**config.mk**
```make
export PLATFORM = ihp-sg13g2
export DESIGN_NAME = sprite_fifo
export DESIGN_NICKNAME = d
export VERILOG_FILES = /design/src/rtl/sprite_pkg.sv /design/src/rtl/sprite_rec_assembler.sv /design/src/rtl/sprite_fifo.sv
export SDC_FILE = /design/constraint.sdc
export NUM_CORES = 2
export LEC_CHECK = 0
export BUFFER_PORTS_ARGS = -buffer_cell sg13g2_buf_4
export CORE_UTILIZATION = 60
export CTS_CLUSTER_DIAMETER = 120
export DETAILED_ROUTE_END_ITERATION = 7
export HOLD_SLACK_MARGIN = 0.08
export PLACE_DENSITY = 0.8
export SKIP_LAST_GASP = 1
export SLEW_MARGIN = 20
export SYNTH_ARGS = -nofsm -noshare
export SYNTH_HDL_FRONTEND = slang
export SYNTH_SLANG_ARGS = --single-unit
```
**constraint.sdc**
```tcl
create_clock -name clock -period 3.16 [get_ports clock]
set_clock_uncertainty 0.1 [all_clocks]
set_input_delay 0.948 -clock clock [delete_from_list [all_inputs] [get_ports clock]]
set_output_delay 0.948 -clock clock [all_outputs]
set_load 0.05 [all_outputs]
```
**src/rtl/sprite_pkg.sv**
```systemverilog
// Shared types for the sprite command FIFO: default field widths, the record
// layout, the record byte-count helper and the assembler state encoding.
package sprite_pkg;

  localparam int ID_W_DEFAULT    = 8;
  localparam int X_W_DEFAULT     = 16;
  localparam int Y_W_DEFAULT     = 16;
  localparam int SCALE_W_DEFAULT = 8;

  // Default-width record layout; id occupies the MSBs, matching wire order.
  typedef struct packed {
    logic [ID_W_DEFAULT-1:0]    id;
    logic [X_W_DEFAULT-1:0]     x;
    logic [Y_W_DEFAULT-1:0]     y;
    logic [SCALE_W_DEFAULT-1:0] scale;
  } sprite_rec_t;

  function automatic int record_bytes(input int id_w, input int x_w,
                                      input int y_w, input int scale_w);
    return (id_w + x_w + y_w + scale_w) / 8;
  endfunction

  typedef enum logic {IDLE, COLLECT} asm_state_e;

endpackage

```
**src/rtl/sprite_rec_assembler.sv**
```systemverilog
// Collects byte-serial sprite records (MSB byte first, fields id/x/y/scale)
// and emits a single-cycle rec_valid pulse together with the full record.
module sprite_rec_assembler
  import sprite_pkg::*;
#(
  parameter int ID_W    = ID_W_DEFAULT,
  parameter int X_W     = X_W_DEFAULT,
  parameter int Y_W     = Y_W_DEFAULT,
  parameter int SCALE_W = SCALE_W_DEFAULT
) (
  input  logic                               clock,
  input  logic                               reset,
  input  logic                               flush,
  input  logic                               strobe,
  input  logic                               enable,
  input  logic [7:0]                         byte_in,
  output logic                               rec_valid,
  output logic [ID_W+X_W+Y_W+SCALE_W-1:0]    rec
);

  localparam int NB    = record_bytes(ID_W, X_W, Y_W, SCALE_W);
  localparam int REC_W = NB * 8;
  localparam int IDX_W = $clog2(NB);
  localparam logic [IDX_W-1:0] LAST_IDX = IDX_W'(NB - 1);

  asm_state_e           state_q;
  logic [IDX_W-1:0]     idx_q;
  logic [REC_W-9:0]     shreg_q;

  // The final byte is not registered: the record commits in its strobe cycle.
  assign rec_valid = (state_q == COLLECT) && strobe && enable &&
                     (idx_q == LAST_IDX) && !flush && !reset;
  assign rec       = {shreg_q, byte_in};

  always_ff @(posedge clock) begin
    if (reset || flush) begin
      state_q <= IDLE;
      idx_q   <= '0;
    end else begin
      case (state_q)
        IDLE: begin
          if (strobe && enable) begin
            state_q <= COLLECT;
            idx_q   <= IDX_W'(1);
          end
        end
        COLLECT: begin
          if (!enable || rec_valid) begin
            state_q <= IDLE;
            idx_q   <= '0;
          end else if (strobe) begin
            idx_q <= idx_q + IDX_W'(1);
          end
        end
      endcase
    end
  end

  // Older bytes fall off the top, so at commit only this record's bytes remain.
  always_ff @(posedge clock) begin
    if (strobe && enable) shreg_q <= {shreg_q[REC_W-17:0], byte_in};
  end

endmodule

```
**src/rtl/sprite_fifo.sv**
```systemverilog
// Circular FIFO of sprite records fed by the byte-serial assembler.
// Optional macro SPRITE_FIFO_DROP_CNT_EN adds a saturating drop_count output.
module sprite_fifo
  import sprite_pkg::*;
#(
  parameter int DEPTH   = 64,
  parameter int ID_W    = ID_W_DEFAULT,
  parameter int X_W     = X_W_DEFAULT,
  parameter int Y_W     = Y_W_DEFAULT,
  parameter int SCALE_W = SCALE_W_DEFAULT
) (
  input  logic                       clock,
  input  logic                       reset,
  input  logic                       data_clk,
  input  logic                       enqueue_en,
  input  logic [7:0]                 enqueue_data,
  input  logic                       flush,
  input  logic                       dequeue,
`ifdef SPRITE_FIFO_DROP_CNT_EN
  output logic [15:0]                drop_count,
`endif
  output logic                       valid,
  output logic                       is_empty,
  output logic [$clog2(DEPTH+1)-1:0] count,
  output logic                       overflow,
  output logic [ID_W-1:0]            sprite_id,
  output logic [X_W-1:0]             sprite_x,
  output logic [Y_W-1:0]             sprite_y,
  output logic [SCALE_W-1:0]         sprite_scale
);

  localparam int REC_W = ID_W + X_W + Y_W + SCALE_W;
  localparam int PTR_W = $clog2(DEPTH);
  localparam int CNT_W = $clog2(DEPTH + 1);
  localparam logic [CNT_W-1:0] FULL_CNT = CNT_W'(DEPTH);

  typedef struct packed {
    logic [ID_W-1:0]    id;
    logic [X_W-1:0]     x;
    logic [Y_W-1:0]     y;
    logic [SCALE_W-1:0] scale;
  } rec_t;

  logic             data_clk_q;
  logic             strobe;
  logic             rec_valid;
  logic [REC_W-1:0] rec;
  logic [REC_W-1:0] mem [DEPTH];

  logic [PTR_W-1:0] wr_ptr_q, wr_ptr_d, rd_ptr_q, rd_ptr_d;
  logic [CNT_W-1:0] count_q, count_d;
  logic             do_write, do_pop, drop;
  rec_t             head;

  assign strobe = data_clk & ~data_clk_q;

  sprite_rec_assembler #(
    .ID_W    (ID_W),
    .X_W     (X_W),
    .Y_W     (Y_W),
    .SCALE_W (SCALE_W)
  ) u_asm (
    .clock     (clock),
    .reset     (reset),
    .flush     (flush),
    .strobe    (strobe),
    .enable    (enqueue_en),
    .byte_in   (enqueue_data),
    .rec_valid (rec_valid),
    .rec       (rec)
  );

  always_ff @(posedge clock) begin
    if (reset) data_clk_q <= 1'b1;
    else       data_clk_q <= data_clk;
  end

  // Fullness uses the pre-cycle count: a same-cycle pop never makes room.
  assign do_write = rec_valid && (count_q != FULL_CNT) && !flush;
  assign drop     = rec_valid && (count_q == FULL_CNT) && !flush;
  assign do_pop   = dequeue && (count_q != '0) && !flush;

  always_comb begin
    wr_ptr_d = wr_ptr_q;
    rd_ptr_d = rd_ptr_q;
    count_d  = count_q;
    if (flush) begin
      wr_ptr_d = '0;
      rd_ptr_d = '0;
      count_d  = '0;
    end else begin
      if (do_write) wr_ptr_d = wr_ptr_q + PTR_W'(1);
      if (do_pop)   rd_ptr_d = rd_ptr_q + PTR_W'(1);
      count_d = count_q + CNT_W'(do_write) - CNT_W'(do_pop);
    end
  end

  always_ff @(posedge clock) begin
    if (reset) begin
      wr_ptr_q <= '0;
      rd_ptr_q <= '0;
      count_q  <= '0;
    end else begin
      wr_ptr_q <= wr_ptr_d;
      rd_ptr_q <= rd_ptr_d;
      count_q  <= count_d;
    end
  end

  always_ff @(posedge clock) begin
    if (do_write && !reset) mem[wr_ptr_q] <= rec;
  end

`ifdef SPRITE_FIFO_DROP_CNT_EN
  logic [15:0] drop_cnt_q, drop_cnt_d;

  always_comb begin
    drop_cnt_d = drop_cnt_q;
    if (flush)                               drop_cnt_d = '0;
    else if (drop && drop_cnt_q != 16'hFFFF) drop_cnt_d = drop_cnt_q + 16'd1;
  end

  always_ff @(posedge clock) begin
    if (reset) drop_cnt_q <= '0;
    else       drop_cnt_q <= drop_cnt_d;
  end

  assign drop_count = drop_cnt_q;
  assign overflow   = (drop_cnt_q != '0);
`else
  logic overflow_q, overflow_d;

  always_comb begin
    overflow_d = overflow_q | drop;
    if (flush) overflow_d = 1'b0;
  end

  always_ff @(posedge clock) begin
    if (reset) overflow_q <= 1'b0;
    else       overflow_q <= overflow_d;
  end

  assign overflow = overflow_q;
`endif

  // Head is a combinational read, masked to zero while empty.
  assign head         = rec_t'(mem[rd_ptr_q]);
  assign valid        = (count_q != '0);
  assign is_empty     = ~valid;
  assign count        = count_q;
  assign sprite_id    = valid ? head.id    : '0;
  assign sprite_x     = valid ? head.x     : '0;
  assign sprite_y     = valid ? head.y     : '0;
  assign sprite_scale = valid ? head.scale : '0;

endmodule

```
==> flow_summary_export.csv <==
group,metric,value,unit
place,dp_hpwl,463.1,mm
synthesis,ys_seq_area_frac,0.5727,
final_layout,multi_input_comb_area,99220,µm²
critical_path,slowest_stage,"a221oi_1",
synthesis,synth-xor-area-share,0.0008639,
drt,vias,92197,
sta,max_freq,268.4,MHz
sta,drv_slew,0,
critical_path,critical_path_class,"reg2reg",
place,place_congestion,0.4880,
critical_path,ff2ff_setup_slack,-570,ps
worst_hold_path,hold_path.class,"reg2reg",
floorplanning,rows,176,
global_routing,grt_overflow,0,
power_and_ir_drop,leakage,10300,nW
sta,drv_fanout,1,
global_routing,grt_pass1_wl,872.1,mm
drt,dr.pass1.iters,5,
clock_network,clk_transition_reported_paths,30,ps
critical_path,critPathCaptureType,"register",
final_layout,filler_cell_count,15935,
synthesis,synth_compound_area_frac,0.01495,
status,outcome,"finished, violations left",
sta,relSlewSlack,0.7779,
global_routing,grt_max_degree,17,
floorplanning,die_x,704.4,µm
critical_path,crit_top_cell,"buf_1",
sta,fin_ws,-566.1,ps
critical_path,crit_fanout,4,
run,cap_violations,0,
status,violations,"fanout limit, setup timing",
power_and_ir_drop,peakVddDrop,9004,µV
floorplanning,die_h,704.4,µm
global_routing,antenna_found_initial,12,
clock_network,clkLatencyLatePin,490,ps
critical_path,max_stage_delay,270,ps
synthesis,ys_ff_latch,3143,
drt,wire_per_inst,45.43,µm
final_layout,seq_area,154000,µm²
synthesis,netlist_area,268800,µm²
floorplanning,taps,0,
sta,worst_pin_slew,556.9,ps
drt,drc,0,
final_layout,mostFrequentLayoutCells,"3203 x mux2_1, 3143 x tiehi, 3134 x dfrbpq_1",
clock_network,root_buffer,"buf_16",
critical_path,cp.arrival,3980,ps
place,post-place-ws,-483.4,ps
sta,hold_viol,0,
final_layout,area.growth.synth_to_final,21.15,%
floorplanning,start_util,0.6039,
final_layout,final-instance-count-excl-fill,13848,
sta,setup_viol,52,
synthesis,yosysWarnings,1,
clock_network,cts_made_buffers,475,
synthesis,muxShareOfSynthArea,0.3320,
sta,min_period,3726,ps
synthesis,synthSimpleGateAreaFrac,0.01985,
floorplanning,io_pins,72,
final_layout,final_common_cell,"mux2_1",
global_routing,grt_pass1_vias,95043,
power_and_ir_drop,power_density,286.6,nW/µm²
floorplanning,core_area,445200,µm²
clock_network,cts_buffer_depth,4,
final_layout,drive_gt1_frac,0.1226,
drt,ant_nets,0,
final_layout,fin_nets,13829,
clock_network,cts_tree,"done",
sta,fin_crit_sh,1.179,
place,dp.cells,13202,
clock_network,htreeDepth,6,
clock_network,cts_hold_buf,0,
global_routing,grt_usage,0.1563,
drt,via_per_inst,6.658,
drt,finalWirelength,629.1,mm
power_and_ir_drop,power,93.35,mW
critical_path,critPathLaunchType,"register",
clock_network,clock-sinks,3143,
floorplanning,die-area,496200,µm²
synthesis,ys_types,36,
synthesis,avgSynthCellArea,28.77,µm²
place,portBuffers,71,
critical_path,crit_required,3420,ps
synthesis,synthCells,9346,
synthesis,synth_comb_area_leader,"multiplexers",
drt,drtIter0Drc,6747,
sta,rsz0062_at_grt,"true",
[cell type report]
class                   count  area share
tie cells                3143     0.07004
clock buffers             505     0.07033
diodes                      1  0.00001671
inverters                  12   0.0002674
repair buffers           1978     0.08182
clock inverters             4  0.00009470
multi-input cells        5062      0.3046
flip-flops and latches   3143      0.4728
[Yosys cell counts (all sizes together)]
library cell     n  area share
nor3            19     0.00070
xor2             8     0.00043
dfrbpq        3143        0.57
or3              2    0.000094
buf           1128       0.059
or4              3     0.00016
nand4           13     0.00053
nand2b         133      0.0045
and3             1    0.000047
or2              5     0.00017
nand2          145      0.0039
a21oi          112      0.0038
nand3           61      0.0021
nor2           133      0.0039
nor2b           38      0.0013
nand3b           8     0.00038
o21ai          194      0.0065
a221oi          31      0.0017
inv             12     0.00024
nor4            11     0.00057
a22oi           66      0.0027
xnor2            8     0.00043
tiehi            1    0.000027
and2            40      0.0013
mux4           817        0.12
and4             4     0.00022
mux2          3204        0.22
a21o             6     0.00028
[critical path, delay by kind of cell, from the launching register on]
family                 cells  cell delay, ps
AND/OR/NAND/NOR            3             330
buffers and inverters     33            2520
flip-flops                 1             180
AO/OA/AOI/OAI              3             490
[stage by stage]
| step | utilization | TNS [ps] | hold WS [ps] | area, µm² |
|---|---|---|---|---|
| finish | 0.7316 | -11120 | 203.6 | 325700 |
| global route | 0.7316 | -27990 | 220.0 | 325700 |
| CTS | 0.7229 | -18090 | 204.3 | 321800 |
| detailed placement | 0.6638 | -3385 | 189.7 | 295500 |
| global placement | 0.6638 | -847.7 | 178.1 | 295500 |
| floorplan | - | 0 | 159.4 | 291600 |
[layer usage]
metal,global-route usage,routed length (µm)
Metal2,0.3783,323000
Metal5,0.0004416,1107
Metal4,0.01224,34860
Metal3,0.2459,270200
[final timing paths]
check / start / endpoint / depth (start not counted)
hold / removal: u_asm.idx_q[0]$_SDFFE_PP0P_ / u_asm.idx_q[0]$_SDFFE_PP0P_ / 1
setup / recovery: count[4]$_SDFF_PP0_ / count[3]$_SDFF_PP0_ / 39
setup reg to reg: count[4]$_SDFF_PP0_ / count[3]$_SDFF_PP0_ / 39
hold reg to reg: u_asm.idx_q[0]$_SDFFE_PP0P_ / u_asm.idx_q[0]$_SDFFE_PP0P_ / 1
[power by group]
part / switching [mW] / internal [mW]
sequential: 0.324 / 54.1
clock: 12.2 / 23.2
combinational: 2.88 / 0.614
[repair_timing]
| item | in CTS | in global routing |
|---|---|---|
| gates cloned | 0 | 0 |
| setup buffers | 36 | 113 |
| gates resized for setup | 492 | 301 |
| endpoints found under the setup margin | 50 | 48 |
| pin swaps | 88 | 97 |
[state kept, by name, summed over array words and instances, names as in the netlist, named ones only]
signal and cells:
count 7, data_clk_q 1, mem 3072, overflow 1, rd_ptr_q 6, u_asm.idx_q 3, u_asm.shreg_q 40, u_asm.state_q 1
wr_ptr_q 6
[cell families after synthesis]
logic type / after synthesis
AND/OR/NAND/NOR: 616
multiplexers: 4021
AO/OA/AOI/OAI: 409
buffers and inverters: 1140
XOR/XNOR: 16
other: 1
flip-flops: 3143
(Power assumes the default switching activity.)
